$ cat src/rtl/dct_pkg.sv
// Shared types, constants and the cos((2n+1)k*pi/16) -> ROM index/sign mapping
// used by the 8-point DCT coefficient sequencer.
package dct_pkg;

  typedef enum logic [1:0] {
    IDLE,
    WAIT_LINE,
    RUN,
    DONE
  } state_t;

  localparam int N = 8;
  localparam int LOG2N = 3;
  localparam logic [LOG2N-1:0] K0_ADDR = 3'd4;

  typedef struct packed {
    logic [LOG2N-1:0] addr;
    logic neg;
  } coef_t;

  // The product reduced mod 32 picks a quadrant; quadrant 1 and 3 fold back
  // through 8-m (done as a 3-bit negation), quadrants 1 and 2 are negative.
  function automatic coef_t coef_map(input logic [LOG2N-1:0] n, input logic [LOG2N-1:0] k);
    logic [5:0] m;
    coef_t c;
    m = 6'({n, 1'b1}) * 6'(k);
    c.addr = K0_ADDR;
    c.neg = 1'b0;
    if (k != '0) begin
      case (m[4:3])
        2'b00: begin c.addr = m[2:0]; c.neg = 1'b0; end
        2'b01: begin c.addr = 3'd0 - m[2:0]; c.neg = 1'b1; end
        2'b10: begin c.addr = m[2:0]; c.neg = 1'b1; end
        default: begin c.addr = 3'd0 - m[2:0]; c.neg = 1'b0; end
      endcase
    end
    return c;
  endfunction

endpackage

$ cat src/rtl/dct_coef_sequencer_if.sv
// Handshake and term bus between the DCT sequencer, the line buffer and the
// ROM/MAC datapath.
interface dct_coef_sequencer_if;
  logic       start;
  logic       abort;
  logic       line_rdy;
  logic       stall;
  logic       busy;
  logic       rom_enb;
  logic [2:0] rom_addr;
  logic       coef_neg;
  logic [2:0] samp_idx;
  logic [2:0] out_idx;
  logic [2:0] line_idx;
  logic       pass;
  logic       term_valid;
  logic       mac_first;
  logic       mac_last;
  logic       line_done;
  logic       frame_done;

  modport master (
    input  start, abort, line_rdy, stall,
    output busy, rom_enb, rom_addr, coef_neg, samp_idx, out_idx, line_idx,
           pass, term_valid, mac_first, mac_last, line_done, frame_done
  );

  modport slave (
    output start, abort, line_rdy, stall,
    input  busy, rom_enb, rom_addr, coef_neg, samp_idx, out_idx, line_idx,
           pass, term_valid, mac_first, mac_last, line_done, frame_done
  );
endinterface

$ cat src/rtl/dct_coef_index.sv
// Combinational (n, k) -> (ROM address, negate) lookup for the DCT basis.
module dct_coef_index
  import dct_pkg::*;
(
  input  logic [LOG2N-1:0] n,
  input  logic [LOG2N-1:0] k,
  output logic [LOG2N-1:0] addr,
  output logic             neg
);

  coef_t      c;
  logic [5:0] prod;

  // A multiple of 8 would mean a zero or unit coefficient the ROM cannot hold.
  always_comb begin
    c = coef_map(n, k);
    prod = 6'({n, 1'b1}) * 6'(k);
    if (k != '0) assert (prod[2:0] != 3'd0);
  end

  assign addr = c.addr;
  assign neg  = c.neg;

endmodule

$ cat src/rtl/dct_coef_sequencer.sv
// Steps (pass, line, k, n) through a row pass and a column pass, issuing one
// registered coefficient term per consumed cycle to the ROM/MAC datapath.
module dct_coef_sequencer
  import dct_pkg::*;
#(
  parameter int LINES  = 8,
  parameter int PASSES = 2
) (
  input  logic                 clk,
  input  logic                 rst,
  dct_coef_sequencer_if.master bus
);

  localparam logic [LOG2N-1:0] LAST_LINE = 3'(LINES - 1);
  localparam logic             LAST_PASS = 1'(PASSES - 1);

  state_t state, state_next;

  logic [LOG2N-1:0] n_q, k_q, line_q;
  logic [LOG2N-1:0] n_d, k_d, line_d;
  logic             pass_q, pass_d;
  logic             hold, line_done_d, frame_done_d;
  logic [LOG2N-1:0] addr_d;
  logic             neg_d;
  logic             run_next;

  logic             busy_q, run_q, neg_q, first_q, last_q;
  logic             line_done_q, frame_done_q;
  logic [LOG2N-1:0] addr_q;

  // Coefficient is looked up for the term about to be registered.
  dct_coef_index u_index (
    .n    (n_d),
    .k    (k_d),
    .addr (addr_d),
    .neg  (neg_d)
  );

  always_ff @(posedge clk or posedge rst) begin
    if (rst) state <= IDLE;
    else     state <= state_next;
  end

  always_comb begin
    state_next   = state;
    n_d          = n_q;
    k_d          = k_q;
    line_d       = line_q;
    pass_d       = pass_q;
    hold         = 1'b0;
    line_done_d  = 1'b0;
    frame_done_d = 1'b0;
    case (state)
      IDLE: begin
        if (bus.start) begin
          state_next = WAIT_LINE;
          n_d        = '0;
          k_d        = '0;
          line_d     = '0;
          pass_d     = 1'b0;
        end
      end
      WAIT_LINE: begin
        if (bus.line_rdy) begin
          state_next = RUN;
          n_d        = '0;
          k_d        = '0;
        end
      end
      RUN: begin
        if (bus.stall) begin
          hold = 1'b1;
        end else begin
          n_d = n_q + 3'd1;
          if (n_q == 3'd7) k_d = k_q + 3'd1;
          if (n_q == 3'd7 && k_q == 3'd7) begin
            line_done_d = 1'b1;
            if (line_q == LAST_LINE && pass_q == LAST_PASS) begin
              state_next = DONE;
            end else begin
              state_next = WAIT_LINE;
              if (line_q == LAST_LINE) begin
                line_d = '0;
                pass_d = 1'b1;
              end else begin
                line_d = line_q + 3'd1;
              end
            end
          end
        end
      end
      DONE: begin
        state_next   = IDLE;
        frame_done_d = 1'b1;
      end
      default: state_next = IDLE;
    endcase
    // Abort overrides everything, including a pending stall or pulse.
    if (bus.abort) begin
      state_next   = IDLE;
      hold         = 1'b0;
      line_done_d  = 1'b0;
      frame_done_d = 1'b0;
    end
    if (state_next == IDLE) begin
      n_d    = '0;
      k_d    = '0;
      line_d = '0;
      pass_d = 1'b0;
    end
  end

  assign run_next = (state_next == RUN);

  always_ff @(posedge clk or posedge rst) begin
    if (rst) begin
      n_q          <= '0;
      k_q          <= '0;
      line_q       <= '0;
      pass_q       <= 1'b0;
      busy_q       <= 1'b0;
      run_q        <= 1'b0;
      addr_q       <= '0;
      neg_q        <= 1'b0;
      first_q      <= 1'b0;
      last_q       <= 1'b0;
      line_done_q  <= 1'b0;
      frame_done_q <= 1'b0;
    end else if (!hold) begin
      n_q          <= n_d;
      k_q          <= k_d;
      line_q       <= line_d;
      pass_q       <= pass_d;
      busy_q       <= (state_next != IDLE);
      run_q        <= run_next;
      addr_q       <= run_next ? addr_d : '0;
      neg_q        <= run_next && neg_d;
      first_q      <= run_next && (n_d == 3'd0);
      last_q       <= run_next && (n_d == 3'd7);
      line_done_q  <= line_done_d;
      frame_done_q <= frame_done_d;
    end
  end

  assign bus.busy       = busy_q;
  assign bus.rom_enb    = run_q;
  assign bus.term_valid = run_q;
  assign bus.rom_addr   = addr_q;
  assign bus.coef_neg   = neg_q;
  assign bus.samp_idx   = n_q;
  assign bus.out_idx    = k_q;
  assign bus.line_idx   = line_q;
  assign bus.pass       = pass_q;
  assign bus.mac_first  = first_q;
  assign bus.mac_last   = last_q;
  assign bus.line_done  = line_done_q;
  assign bus.frame_done = frame_done_q;

endmodule

$ cat src/flat_wrapper.sv
// flat-port wrapper written by rule: the top's interface ports become plain ports
module dct_coef_sequencer_flat import dct_pkg::*;
#(
  parameter int LINES  = 8,
  parameter int PASSES = 2
)
  (clk, rst, bus_start, bus_abort, bus_line_rdy, bus_stall, bus_busy, bus_rom_enb, bus_rom_addr, bus_coef_neg, bus_samp_idx, bus_out_idx, bus_line_idx, bus_pass, bus_term_valid, bus_mac_first, bus_mac_last, bus_line_done, bus_frame_done);
  dct_coef_sequencer_if bus_i ();
  input  logic clk;
  input  logic rst;
  input wire logic [$bits(bus_i.start)-1:0] bus_start;
  input wire logic [$bits(bus_i.abort)-1:0] bus_abort;
  input wire logic [$bits(bus_i.line_rdy)-1:0] bus_line_rdy;
  input wire logic [$bits(bus_i.stall)-1:0] bus_stall;
  output wire logic [$bits(bus_i.busy)-1:0] bus_busy;
  output wire logic [$bits(bus_i.rom_enb)-1:0] bus_rom_enb;
  output wire logic [$bits(bus_i.rom_addr)-1:0] bus_rom_addr;
  output wire logic [$bits(bus_i.coef_neg)-1:0] bus_coef_neg;
  output wire logic [$bits(bus_i.samp_idx)-1:0] bus_samp_idx;
  output wire logic [$bits(bus_i.out_idx)-1:0] bus_out_idx;
  output wire logic [$bits(bus_i.line_idx)-1:0] bus_line_idx;
  output wire logic [$bits(bus_i.pass)-1:0] bus_pass;
  output wire logic [$bits(bus_i.term_valid)-1:0] bus_term_valid;
  output wire logic [$bits(bus_i.mac_first)-1:0] bus_mac_first;
  output wire logic [$bits(bus_i.mac_last)-1:0] bus_mac_last;
  output wire logic [$bits(bus_i.line_done)-1:0] bus_line_done;
  output wire logic [$bits(bus_i.frame_done)-1:0] bus_frame_done;
  assign bus_i.start = bus_start;
  assign bus_i.abort = bus_abort;
  assign bus_i.line_rdy = bus_line_rdy;
  assign bus_i.stall = bus_stall;
  assign bus_busy = bus_i.busy;
  assign bus_rom_enb = bus_i.rom_enb;
  assign bus_rom_addr = bus_i.rom_addr;
  assign bus_coef_neg = bus_i.coef_neg;
  assign bus_samp_idx = bus_i.samp_idx;
  assign bus_out_idx = bus_i.out_idx;
  assign bus_line_idx = bus_i.line_idx;
  assign bus_pass = bus_i.pass;
  assign bus_term_valid = bus_i.term_valid;
  assign bus_mac_first = bus_i.mac_first;
  assign bus_mac_last = bus_i.mac_last;
  assign bus_line_done = bus_i.line_done;
  assign bus_frame_done = bus_i.frame_done;
  dct_coef_sequencer #(.LINES(LINES), .PASSES(PASSES)) u_core (.clk(clk), .rst(rst), .bus(bus_i));
endmodule
$ cat config.mk
export PLATFORM = ihp-sg13g2
export DESIGN_NAME = dct_coef_sequencer_flat
export DESIGN_NICKNAME = d
export VERILOG_FILES = /design/src/rtl/dct_pkg.sv /design/src/rtl/dct_coef_sequencer_if.sv /design/src/rtl/dct_coef_index.sv /design/src/rtl/dct_coef_sequencer.sv /design/src/flat_wrapper.sv
export SDC_FILE = /design/constraint.sdc
export NUM_CORES = 1
export LEC_CHECK = 0
export ABC_AREA = 1
export ABC_CLOCK_PERIOD_IN_PS = 3300
export BUFFER_PORTS_ARGS = -buffer_cell sg13g2_buf_2
export CORE_MARGIN = 17
export CORE_UTILIZATION = 45
export CTS_CLUSTER_SIZE = 5
export DETAILED_ROUTE_END_ITERATION = 8
export PLACE_DENSITY = 0.65
export SLEW_MARGIN = 20
export SYNTH_ARGS = -nofsm -noshare
export SYNTH_HDL_FRONTEND = slang
export SYNTH_SLANG_ARGS = --single-unit
$ cat constraint.sdc
create_clock -name clk -period 3.3 [get_ports clk]
set_input_delay 0.66 -clock clk [delete_from_list [all_inputs] [get_ports clk]]
set_output_delay 0.66 -clock clk [all_outputs]
set_load 0.05 [all_outputs]
# == After elaboration in Yosys (flattened, before gate mapping) ==
# Index checks and enable logic that the tools add are counted.
# word_totals
wordCells,92
out_inout_bits,21
in_bits,6
register_bits,22
# classes
mul,1
reduce_logical,14
addsub,4
bitwise_logic,1
mux,44
eq_ne,15
# op_table
cell,count
3-bit two-way mux,16
3-bit one-hot mux with 3 select lines,2
1-bit two-way mux,15
"3-bit equality test, second input constant",4
2-bit two-way mux,6
4-bit one-hot mux with 3 select lines,1
"3-bit by 1-bit adder with 3-bit output, second input constant",3
"2-bit equality test, second input constant",4
2-bit one-hot mux with 4 select lines,1
7-bit AND reduction,1
2-bit logical NOT,3
"3-bit by 1-bit != test with 1-bit output, second input constant",2
"3-bit by 2-bit != test with 1-bit output, second input constant",2
3-bit one-hot mux with 2 select lines,1
6-bit AND reduction,1
3-bit nonzero test,2
1-bit logical AND,5
4-bit by 3-bit multiplier with 5-bit output,1
"2-bit by 1-bit equality test with 1-bit output, second input constant",2
4-bit two-way mux,1
3-bit logical NOT,1
"3-bit != test, second input constant",1
"1-bit by 3-bit subtractor with 3-bit output, first input constant",1
1-bit one-hot mux with 2 select lines,1
other kinds (2),2

# == Logic depth before layout (Yosys ltp) ==
# Gate-level depths: netlist (run 1).
# depth
depth_word,14
ltp_mapped,21
depth_no_buf,21

# == Hierarchy ==
# From an unflattened synthesis (run 1), not the netlist that was laid out.
# unflattened
hier_cells,209
area_unflattened_um2,2625.3
# by_module_without_submodules
mod,seq_area_each_um2,n_inst,cells_per_inst,area_each_um2
dct_coef_sequencer,1077.8,1,150,2121.0
dct_coef_index,0.0,1,59,504.4

# == Worst setup path after synthesis (run 1) ==
# No wires, ideal clock.
# synth_path
path_type,in2reg
from,input port bus_stall
to,"register u_core.addr_q[2], in the netlist u_core.bus.rom_addr[2]"
slack_ps,1197
stages,18
path_buffers,0
setup_ps,128
t_arrival_ps,1975
required_ps,3172
cell_sequence,inv_1 nor2b_1 nand3_1 nand2_1 nand3_1 nand2_2 nand2_2 nand3_1 nand2_1 a21oi_2 inv_1 nand3_1 nand3_1 nand2_2 nand2_2 o21ai_1 nand2_1 o21ai_1
# synth_between
elab_chain_cells,10
word_cells_on_any_way,23
classes_between,add/sub (1); mul (1); eq/ne (3); mux (15); reduce/logical (3)
# synth_rtl
item,line_no,source
start: declaration,flat_wrapper.sv:14,input wire logic [$bits(bus_i.stall)-1:0] bus_stall;
2-bit two-way mux,dct_coef_sequencer.sv:71,if (bus.stall) begin
2-bit one-hot mux with 4 select lines,dct_coef_sequencer.sv:53,case (state)
2-bit two-way mux,dct_coef_sequencer.sv:99,if (bus.abort) begin
2-bit logical NOT,dct_coef_sequencer.sv:105,if (state_next == IDLE) begin
3-bit two-way mux,dct_coef_sequencer.sv:105,
4-bit by 3-bit multiplier with 5-bit output,n/a,
"1-bit by 3-bit subtractor with 3-bit output, or another cell as far along","dct_pkg.sv:32, dct_pkg.sv:34",
4-bit one-hot mux with 3 select lines,dct_pkg.sv:30,case (m[4:3])
4-bit two-way mux,dct_pkg.sv:29,if (k != '0) begin
3-bit two-way mux,dct_coef_sequencer.sv:136,addr_q <= run_next ? addr_d : '0;
end signal: assignment,dct_coef_sequencer.sv:136,
end: declaration,dct_coef_sequencer.sv:29,logic [LOG2N-1:0] addr_q;
# Parallel ways exist; a longest one is shown, timed or not.
# A chain may end at the register's enable or synchronous reset.

# == Final worst setup path (run 1) ==
# Ends and elaborated chain as after synthesis.

==> results of run 1 <==
flip-flops by register name (all words and copies together) (netlist names):
name / count
u_core.bus.rom_addr: 3
u_core.bus.busy: 1
u_core.bus.line_done: 1
u_core.bus.pass: 1
u_core.bus.mac_last: 1
u_core.state: 2
u_core.bus.frame_done: 1
u_core.bus.mac_first: 1
u_core.bus.out_idx: 3
u_core.bus.coef_neg: 1
u_core.bus.line_idx: 3
u_core.bus.samp_idx: 3
u_core.bus.rom_enb: 1
per-stage QoR:
| step | instances | total power, uW | worst slack (ns) |
|---|---|---|---|
| after floorplan | 213 | 462 | 1.20 |
| after global placement | 241 | 490 | 0.823 |
| after detailed placement | 241 | 490 | 0.815 |
| after CTS | 248 | 603 | 0.992 |
| after global routing | 248 | 625 | 0.727 |
| final | 248 | 600 | 0.960 |
cell usage after synthesis, drive strengths merged:
library cell	n
xnor2	1
nand4	1
a22oi	4
inv	35
dfrbpq	22
buf	2
nor4	1
nor2b	4
nor3	5
nand2b	3
nand3b	2
and2	2
o21ai	12
nand3	28
nand2	48
nor2	28
a21o	4
a21oi	9
xor2	2
layout make-up:
cell class	count	area share, %
clock buffer	5	2.40
clock inverter	2	0.359
sequential	22	35.6
timing repair buffer	30	8.75
multi-input combinational	154	46.4
inverter	35	6.53
worst max-delay path, delay by kind of cell:
kind                   cells  cell delay [ns]
buffers and inverters      4             0.35
and+or+nand+nor           15             1.25
AOI/OAI and AO/OA          2             0.14
final timing paths:
check	start	end	slack [ns]	cells past startpoint
worst min register to register	u_core.bus.coef_neg	u_core.bus.coef_neg	0.29	2
worst max-delay path	bus_stall	u_core.bus.rom_addr[2]	0.96	21
max in group asynchronous	rst	u_core.state[1]	2.18	3
min in group asynchronous	rst	u_core.bus.line_idx[0]	0.83	2
worst min-delay path	u_core.bus.coef_neg	u_core.bus.coef_neg	0.29	2
worst max register to register	u_core.state[1]	u_core.bus.rom_addr[2]	1.15	19
metal layers:
metal | routed length [um] | share of wire, % | vias up
Metal5 | 0 | 0 | -
Metal4 | 25 | 0.52 | 0
Metal3 | 2260 | 47 | 10
Metal2 | 2520 | 52 | 630
Metal1 | - | - | 773
cells by family (layout without fill, tap and decap cells):
kind of cell,count (synthesis),in the layout,synth area share [%]
buffers and inverters,37,72,7.88
AO/OA/AOI/OAI,29,29,11.0
flip-flops,22,22,40.0
XOR/XNOR,3,3,1.62
AND/OR/NAND/NOR,122,122,39.5
power by group through the flow:
stage / registers [uW] / clock network [uW] / logic (uW)
after floorplan: 414 / 0 / 48.3
after global placement: 394 / 0 / 95.8
after detailed placement: 395 / 0 / 95.0
after CTS: 390 / 118 / 95.7
after global routing: 391 / 128 / 105
final: 389 / 116 / 94.9
==> flow_metrics.env, run 1 <==
export IMPL_yosysTopAreaCell="dfrbpq_1"
export IMPL_synthesis_area_um2=2690
export IMPL_synth_avg_cell_area_um2=12.6
export IMPL_syn_to_final_growth_pct=12.4
export IMPL_layout_common_cells="35 x inv_1, 34 x nand2_1, 28 x nand3_1"
export IMPL_dieArea_um2=12400
export IMPL_hold_slack_ns=0.294
export IMPL_fanout_violations=0
export IMPL_synth_warnings=1
export IMPL_post_drt_via_cell_ratio=5.70
export IMPL_p_seq_share_pct=64.9
export IMPL_drive_above_1_share_pct=23.4
export IMPL_grt_pass1_wl_mm=8.03
export IMPL_slowest_stage="nand3_1"
export IMPL_io_pins=27
export IMPL_yosysUniqueCellTypes=26
export IMPL_grtUsageTotal_pct=5.61
export IMPL_initial_core_util_pct=48.8
export IMPL_worst_path_largest_cell_delay_ns=0.23
export IMPL_clk_latency_ns=0.19
export IMPL_num_vias=1413
export IMPL_die_w_um=111
export IMPL_cts_sinks=22
export IMPL_ys_top_cells_by_area="dfrbpq_1 40%, nand3_1 9.4%, nand2_1 9.2%"
export IMPL_min_path_type="reg -> reg"
export IMPL_final_min_period_over_clock_period_pct=70.9
export IMPL_cts_buffers=5
export IMPL_finalMaxSlewViolations=0
export IMPL_grt_util_metal4_pct=0
export IMPL_cp_max_fo=7
export IMPL_coreArea_um2=5520
export IMPL_max_cap_violations=0
export IMPL_fillers=338
export IMPL_antenna_cells=0
export IMPL_layout_nets=254
export IMPL_timing_setup_tns_ns=0
export IMPL_wl_mm=4.81
export IMPL_fp_dieH_um=111
export IMPL_ys_ff_latch=22
export IMPL_hold_buffers=0
export IMPL_row_count=19
export IMPL_clock_path_buffers=2
export IMPL_overflow=0
export IMPL_synthCells=213
export IMPL_path_cells="buf_2, inv_1, nor2b_1, nand3_1, nand2_1, nand3_1, nand2_2, nand2_2, buf_1, nand3_1, nor2_2, inv_1, nand3_1, nand2_2, nor2b_2, nand3_1, nand2_2, nand2_2, o21ai_1, nand2_1, o21ai_1"
export IMPL_clock_skew_final_ns=0.00611
export IMPL_dpl_instance_area_um2=2940
export IMPL_cts_setup_buffers=0
export IMPL_max_slew_margin_pct=86.3
export IMPL_swShare_pct=22.4
export IMPL_cts_root_buffer="buf_4"
export IMPL_fmax_mhz=427
export IMPL_combPwrFrac_pct=15.8
export IMPL_final_common_cell="inv_1"
export IMPL_cp_arrival_ns=2.40
export IMPL_setup_viol=0
export IMPL_io_buffers=26
export IMPL_stdcell_area_um2=3030
export IMPL_ys_seq_area_share_pct=40.0
export IMPL_power_density_nw_per_um2=198
export IMPL_grt_metal3_usage_pct=8.94
export IMPL_multi_input_area_um2=1400
export IMPL_gp_congestion=0.497
export IMPL_htreeDepth=2
export IMPL_pwr_share_clk_pct=19.3
export IMPL_p_int_uw=466
export IMPL_p_leak_uw=0.164
export IMPL_dr_pass1_iters=4
export IMPL_worst_setup_path_type="in -> reg"
export IMPL_first_global_vias=1422
export IMPL_grt_max_degree=9
export IMPL_clk_pin_slew_ns=0.05
export IMPL_cts_repair_resized=0
export IMPL_regArea_um2=1080
export IMPL_grtUsagemetal2_pct=14.1
export IMPL_top_usage_layer="Metal2"
export IMPL_critPathRequiredTime_ns=3.36
export IMPL_worstMarginPinSlew_ns=0.343
export IMPL_hold_viol=0
export IMPL_fin_crit_ns=2.34
export IMPL_tapCellCount=0
export IMPL_antenna_found_initial=0
export IMPL_synth_fp_nets=219
export IMPL_hpwl_mm=3.96
export IMPL_crit_path_end_kind="flip-flop"
export IMPL_start_kind="input pin"
export IMPL_wl_per_cell_um=19.4
export IMPL_ant_nets=0
export IMPL_drtIter0Drc=91
export IMPL_utilization_pct=54.9
export IMPL_synth_top_area_share_pct=40.0
export IMPL_rsz0062_at_grt="false"
export IMPL_cts_tree="built"
export IMPL_status="completed"
export IMPL_drc=0
export IMPL_irDropWorstVdd_mv=1.72
export IMPL_switchingPower_uw=135
(Power assumes the default switching activity.)
==> inputs of run 2 (changes only) <==
ABC_CLOCK_PERIOD_IN_PS = 2400   (was 3300)
clock period = 2.4 ns   (was 3.3 ns; I/O delays follow)
==> run 2 against run 1 <==
Net effect:
- non-clock buffer count unchanged
- clock power rose by 39%
- routed wire length up 3.8%
- design area is essentially flat
- critical path type unchanged
==> flow_metrics.env, run 2 (synthesized netlist as in run 1, its figures left out) <==
export IMPL_grt_pass1_wl_mm=8.55
export IMPL_cts_root_buffer="buf_4"
export IMPL_total_power_uw=829
export IMPL_dr_pass1_iters=4
export IMPL_coreArea_um2=5520
export IMPL_first_global_vias=1493
export IMPL_combPwrFrac_pct=16.0
export IMPL_swShare_pct=22.7
export IMPL_final_min_period_over_clock_period_pct=88.2
export IMPL_p_int_uw=640
export IMPL_layout_common_cells="35 x inv_1, 34 x nand2_1, 28 x nand3_1"
export IMPL_fanout_violations=0
export IMPL_critPathRequiredTime_ns=2.45
export IMPL_start_kind="input pin"
export IMPL_htreeDepth=2
export IMPL_num_vias=1419
export IMPL_irDropWorstVdd_mv=13.5
export IMPL_wl_per_cell_um=20.1
export IMPL_utilization_pct=54.9
export IMPL_rsz0062_at_grt="false"
export IMPL_max_cap_violations=0
export IMPL_hpwl_mm=4.11
export IMPL_hold_viol=0
export IMPL_finalMaxSlewViolations=0
export IMPL_antenna_found_initial=0
export IMPL_clk_latency_ns=0.19
export IMPL_clock_path_buffers=2
export IMPL_power_density_nw_per_um2=274
export IMPL_antenna_cells=0
export IMPL_syn_to_final_growth_pct=12.5
export IMPL_reg2reg_slack_ns=0.34
export IMPL_grtUsageTotal_pct=6.01
export IMPL_tapCellCount=0
export IMPL_final_common_cell="inv_1"
export IMPL_fp_dieH_um=111
export IMPL_gp_congestion=0.491
export IMPL_fillers=333
export IMPL_placed_cells=241
export IMPL_status="completed"
export IMPL_cp_max_fo=7
export IMPL_overflow=0
export IMPL_layout_nets=254
export IMPL_multi_input_area_um2=1400
export IMPL_worst_setup_path_type="in -> reg"
export IMPL_slowest_stage="nand3_1"
export IMPL_clk_pin_slew_ns=0.05
export IMPL_die_w_um=111
export IMPL_io_pins=27
export IMPL_drive_above_1_share_pct=23.8
export IMPL_post_drt_via_cell_ratio=5.72
export IMPL_grt_max_degree=9
export IMPL_cts_tree="built"
export IMPL_crit_path_end_kind="flip-flop"
export IMPL_cts_repair_resized=0
export IMPL_cp_arrival_ns=2.17
export IMPL_stdcell_count=248
export IMPL_switchingPower_uw=189
export IMPL_path_cells="buf_2, inv_1, nor2b_1, nand3_1, nand2_1, nand3_1, nand2_2, nand2_2, buf_1, nand2_2, inv_1, nand2_1, nand3b_1, nand3_1, nand3_1, nand2_2, nand2_2, o21ai_1, nand2_1, o21ai_1"
export IMPL_fmax_mhz=472
export IMPL_ant_nets=0
export IMPL_initial_core_util_pct=48.8
export IMPL_cts_sinks=22
export IMPL_p_seq_share_pct=64.6
export IMPL_p_leak_uw=0.165
export IMPL_setup_viol=0
export IMPL_cp_common_cell="nand2_2"
export IMPL_hold_buffers=0
export IMPL_wl_mm=4.99
export IMPL_timing_setup_tns_ns=0
export IMPL_max_slew_margin_pct=85.6
export IMPL_min_path_type="reg -> reg"
export IMPL_cts_buffers=5
export IMPL_row_count=19
export IMPL_pwr_share_clk_pct=19.4
export IMPL_drtIter0Drc=100
export IMPL_dieArea_um2=12400
export IMPL_clock_skew_final_ns=0.00518
export IMPL_drc=0
export IMPL_worstMarginPinSlew_ns=0.362
export IMPL_regArea_um2=1080
export IMPL_worst_path_largest_cell_delay_ns=0.18
export IMPL_io_buffers=26
export IMPL_cts_setup_buffers=0
export IMPL_fin_crit_ns=2.12
-- run 2: changes by cell type in the layout (fill, tap and decap cells not counted) --
cell / change
buf_1: -1
buf_2: +1
-- run 2: power groups by stage --
stage | Combinational, uW | Sequential [uW] | Clock, uW
2_1_floorplan | 66.5 | 569 | 0
3_3_place_gp | 132 | 542 | 0
3_5_place_dp | 133 | 542 | 0
4_1_cts | 134 | 535 | 166
5_1_grt | 147 | 537 | 181
6_report | 133 | 535 | 161
-- run 2: path summary, 6_finish.rpt --
check,to,cells after the start,from
max in group asynchronous,u_core.bus.line_idx[2],4,rst
max,u_core.bus.rom_addr[2],20,bus_stall
min,u_core.bus.rom_addr[1],2,u_core.bus.rom_addr[1]
min in group asynchronous,u_core.bus.coef_neg,2,rst
min reg2reg,u_core.bus.rom_addr[1],2,u_core.bus.rom_addr[1]
max reg2reg,u_core.bus.rom_addr[2],19,u_core.state[1]
-- run 2: layout make-up --
class                      instances  share of cell area, %
sequential                        22                   35.6
multi-input combinational        154                   46.3
timing repair buffer              30                   8.80
clock inverter                     2                  0.359
clock buffer                       5                   2.40
inverter                          35                   6.53
-- run 2: per-stage QoR --
| stage | setup slack [ns] | hold slack, ns | cell area (um^2) |
|---|---|---|---|
| 6_report | 0.284 | 0.299 | 3030 |
| 5_1_grt | 0.0492 | 0.321 | 3030 |
| 4_1_cts | 0.304 | 0.304 | 3030 |
| 3_5_place_dp | 0.130 | 0.286 | 2950 |
| 3_3_place_gp | 0.162 | 0.283 | 2950 |
| 2_1_floorplan | 0.477 | 0.304 | 2690 |
-- run 2: metal layers --
metal   vias to the layer above  GRT usage (%)  wire length (um)
Metal5                        -              0                 3
Metal4                        2              0               108
Metal3                       19           9.67              2310
Metal2                      624           15.0              2570
Metal1                      774              -                 -
-- run 2: worst max-delay path: cells and delay by family --
kind                   cells  cell delay, ns
AOI/OAI and AO/OA          2            0.16
buffers and inverters      4            0.34
and+or+nand+nor           14            1.22
==> inputs of run 3 (changes only) <==
ABC_AREA = default   (was 1)
==> run 3 against run 2 <==
Net effect:
- count of clock-buffer cells in the layout unchanged
- total power down 12%
- non-clock buffer count grew 5
==> flow_metrics.env, run 3 <==
export IMPL_switchingPower_uw=129
export IMPL_status="completed"
export IMPL_irDropWorstVdd_mv=1.43
export IMPL_first_global_vias=1571
export IMPL_rsz0062_at_grt="false"
export IMPL_stdcell_count=230
export IMPL_drc=0
export IMPL_initial_core_util_pct=48.4
export IMPL_htreeDepth=2
export IMPL_layout_nets=236
export IMPL_grtUsageTotal_pct=6.67
export IMPL_drtIter0Drc=89
export IMPL_cts_setup_buffers=0
export IMPL_io_pins=27
export IMPL_gp_congestion=0.521
export IMPL_grt_util_metal4_pct=0.440
export IMPL_grt_metal3_usage_pct=10.5
export IMPL_cts_repair_resized=0
export IMPL_critPathRequiredTime_ns=2.47
export IMPL_row_count=20
export IMPL_final_min_period_over_clock_period_pct=87.1
export IMPL_wl_mm=5.91
export IMPL_synth_fp_nets=202
export IMPL_worst_setup_path_type="in -> reg"
export IMPL_clock_path_buffers=2
export IMPL_top_usage_layer="Metal2"
export IMPL_fp_dieH_um=115
export IMPL_grtUsagemetal2_pct=16.5
export IMPL_cp_max_fo=8
export IMPL_antenna_found_initial=0
export IMPL_timing_setup_tns_ns=0
export IMPL_hpwl_mm=4.76
export IMPL_synth_avg_cell_area_um2=15.0
export IMPL_die_w_um=115
export IMPL_ant_nets=0
export IMPL_min_path_type="reg -> reg"
export IMPL_tapCellCount=0
export IMPL_power_density_nw_per_um2=230
export IMPL_p_seq_share_pct=69.3
export IMPL_post_drt_via_cell_ratio=6.75
export IMPL_syn_to_final_growth_pct=7.82
export IMPL_yosysUniqueCellTypes=35
export IMPL_dieArea_um2=13200
export IMPL_ys_top_cells_by_area="dfrbpq_1 37%, a21oi_1 5.2%, nor2_1 4.2%"
export IMPL_clk_latency_ns=0.19
export IMPL_fin_crit_ns=2.09
export IMPL_fanout_violations=0
export IMPL_cts_buffers=5
export IMPL_overflow=0
export IMPL_ys_ff_latch=22
export IMPL_dr_pass1_iters=4
export IMPL_antenna_cells=0
export IMPL_clk_pin_slew_ns=0.04
export IMPL_hold_viol=0
export IMPL_max_cap_violations=0
export IMPL_yosysTopAreaCell="dfrbpq_1"
export IMPL_wl_per_cell_um=25.7
export IMPL_synthesis_area_um2=2950
export IMPL_drive_above_1_share_pct=23.9
export IMPL_clock_skew_final_ns=0.00510
export IMPL_hold_buffers=0
export IMPL_cts_root_buffer="buf_4"
export IMPL_synth_common_cells="22 x dfrbpq_1, 17 x a21oi_1, 17 x inv_1, 17 x nor2_1, 15 x nand2_1"
export IMPL_num_vias=1552
export IMPL_worstMarginPinSlew_ns=0.298
export IMPL_coreArea_um2=6100
export IMPL_finalMaxSlewViolations=0
export IMPL_crit_path_end_kind="flip-flop"
export IMPL_layout_common_cells="26 x buf_2, 22 x dfrbpq_1, 19 x inv_1"
export IMPL_start_kind="input pin"
export IMPL_final_common_cell="buf_2"
export IMPL_cp_arrival_ns=2.16
export IMPL_grt_pass1_wl_mm=9.81
export IMPL_synthCells=196
export IMPL_pwr_share_clk_pct=22.0
export IMPL_synth_main_ff_cell="dfrbpq_1"
export IMPL_combPwrFrac_pct=8.6
export IMPL_yosysMostFrequentCell="dfrbpq_1"
export IMPL_placed_cells=223
export IMPL_grt_max_degree=9
export IMPL_fmax_mhz=478
export IMPL_swShare_pct=17.6
export IMPL_ys_seq_area_share_pct=36.6
export IMPL_io_buffers=26
export IMPL_max_slew_margin_pct=88.1
export IMPL_synth_warnings=1
export IMPL_cts_sinks=22
export IMPL_p_leak_uw=0.191
export IMPL_cts_tree="built"
export IMPL_synth_top_area_share_pct=36.6
export IMPL_setup_viol=0
export IMPL_p_int_uw=602
==> run 3: cell count changes after synthesis, sizes merged, moves of 8 or more <==
cell	delta
nand2	-32
nand3	-24
inv	-18
a21oi	+12
nor2	-10
nand2b	+8
==> run 3: power by group through the flow <==
stage          registers, uW  logic, uW  clock network [uW]
6_report                 507       62.9                 161
5_1_grt                  507       69.0                 177
4_1_cts                  507       62.6                 163
3_5_place_dp             513       62.3                   0
3_3_place_gp             513       60.7                   0
2_1_floorplan            519       46.2                   0
==> run 3: layout make-up <==
| cell class | instances | area (um^2) |
|---|---|---|
| Clock buffer | 5 | 72.6 |
| Clock inverter | 2 | 10.9 |
| Fill cell | 368 | 2920 |
| Inverter | 17 | 92.5 |
| Multi-Input combinational cell | 149 | 1620 |
| Sequential cell | 22 | 1080 |
| Timing Repair Buffer | 35 | 301 |
==> run 3: routing by layer <==
metal / wire length [um] / share of wire [%]
Metal2: 2990 / 51
Metal3: 2660 / 45
Metal4: 263 / 4.4
Metal5: 0 / 0
==> run 3: critical path, stage by stage <==
cell and delay (ns):
buf_2 0.08, buf_1 0.14, nor2b_1 0.13, nand2_2 0.07, a221oi_1 0.30, nand2b_1 0.15
nor4_1 0.05, or4_2 0.29, xnor2_1 0.12, xnor2_1 0.13, nand4_1 0.14, nand3b_1 0.07
==> run 3: worst paths after layout <==
check	start	end	slack, ns	cells past startpoint
setup / recovery	bus_stall	u_core.bus.rom_addr[1]	0.31	12
hold / removal	u_core.bus.busy	u_core.bus.busy	0.30	2
setup reg to reg	u_core.state[1]	u_core.bus.rom_addr[1]	0.33	11
hold reg to reg	u_core.bus.busy	u_core.bus.busy	0.30	2
max in group asynchronous	rst	u_core.bus.out_idx[2]	1.39	4
min in group asynchronous	rst	u_core.bus.line_idx[1]	0.51	2
==> run 3: per-stage QoR <==
step / util [%] / cell area [um^2] / hold slack, ns / power [uW] / setup WS [ns]
finish: 52.1 / 3180 / 0.297 / 731 / 0.309
global route: 52.1 / 3180 / 0.313 / 753 / 0.177
CTS: 52.1 / 3180 / 0.305 / 733 / 0.347
detailed placement: 50.8 / 3100 / 0.282 / 576 / 0.156
global placement: 50.8 / 3100 / 0.282 / 574 / 0.269
floorplan: - / 2950 / 0.370 / 565 / 0.430
==> run 3: logic make-up after synthesis <==
kind of cell	synth area share, %
simple gates	32.8
mux	1.91
xor+xnor	2.95
flops	36.6
compound gates	17.4
buf+inv	8.37
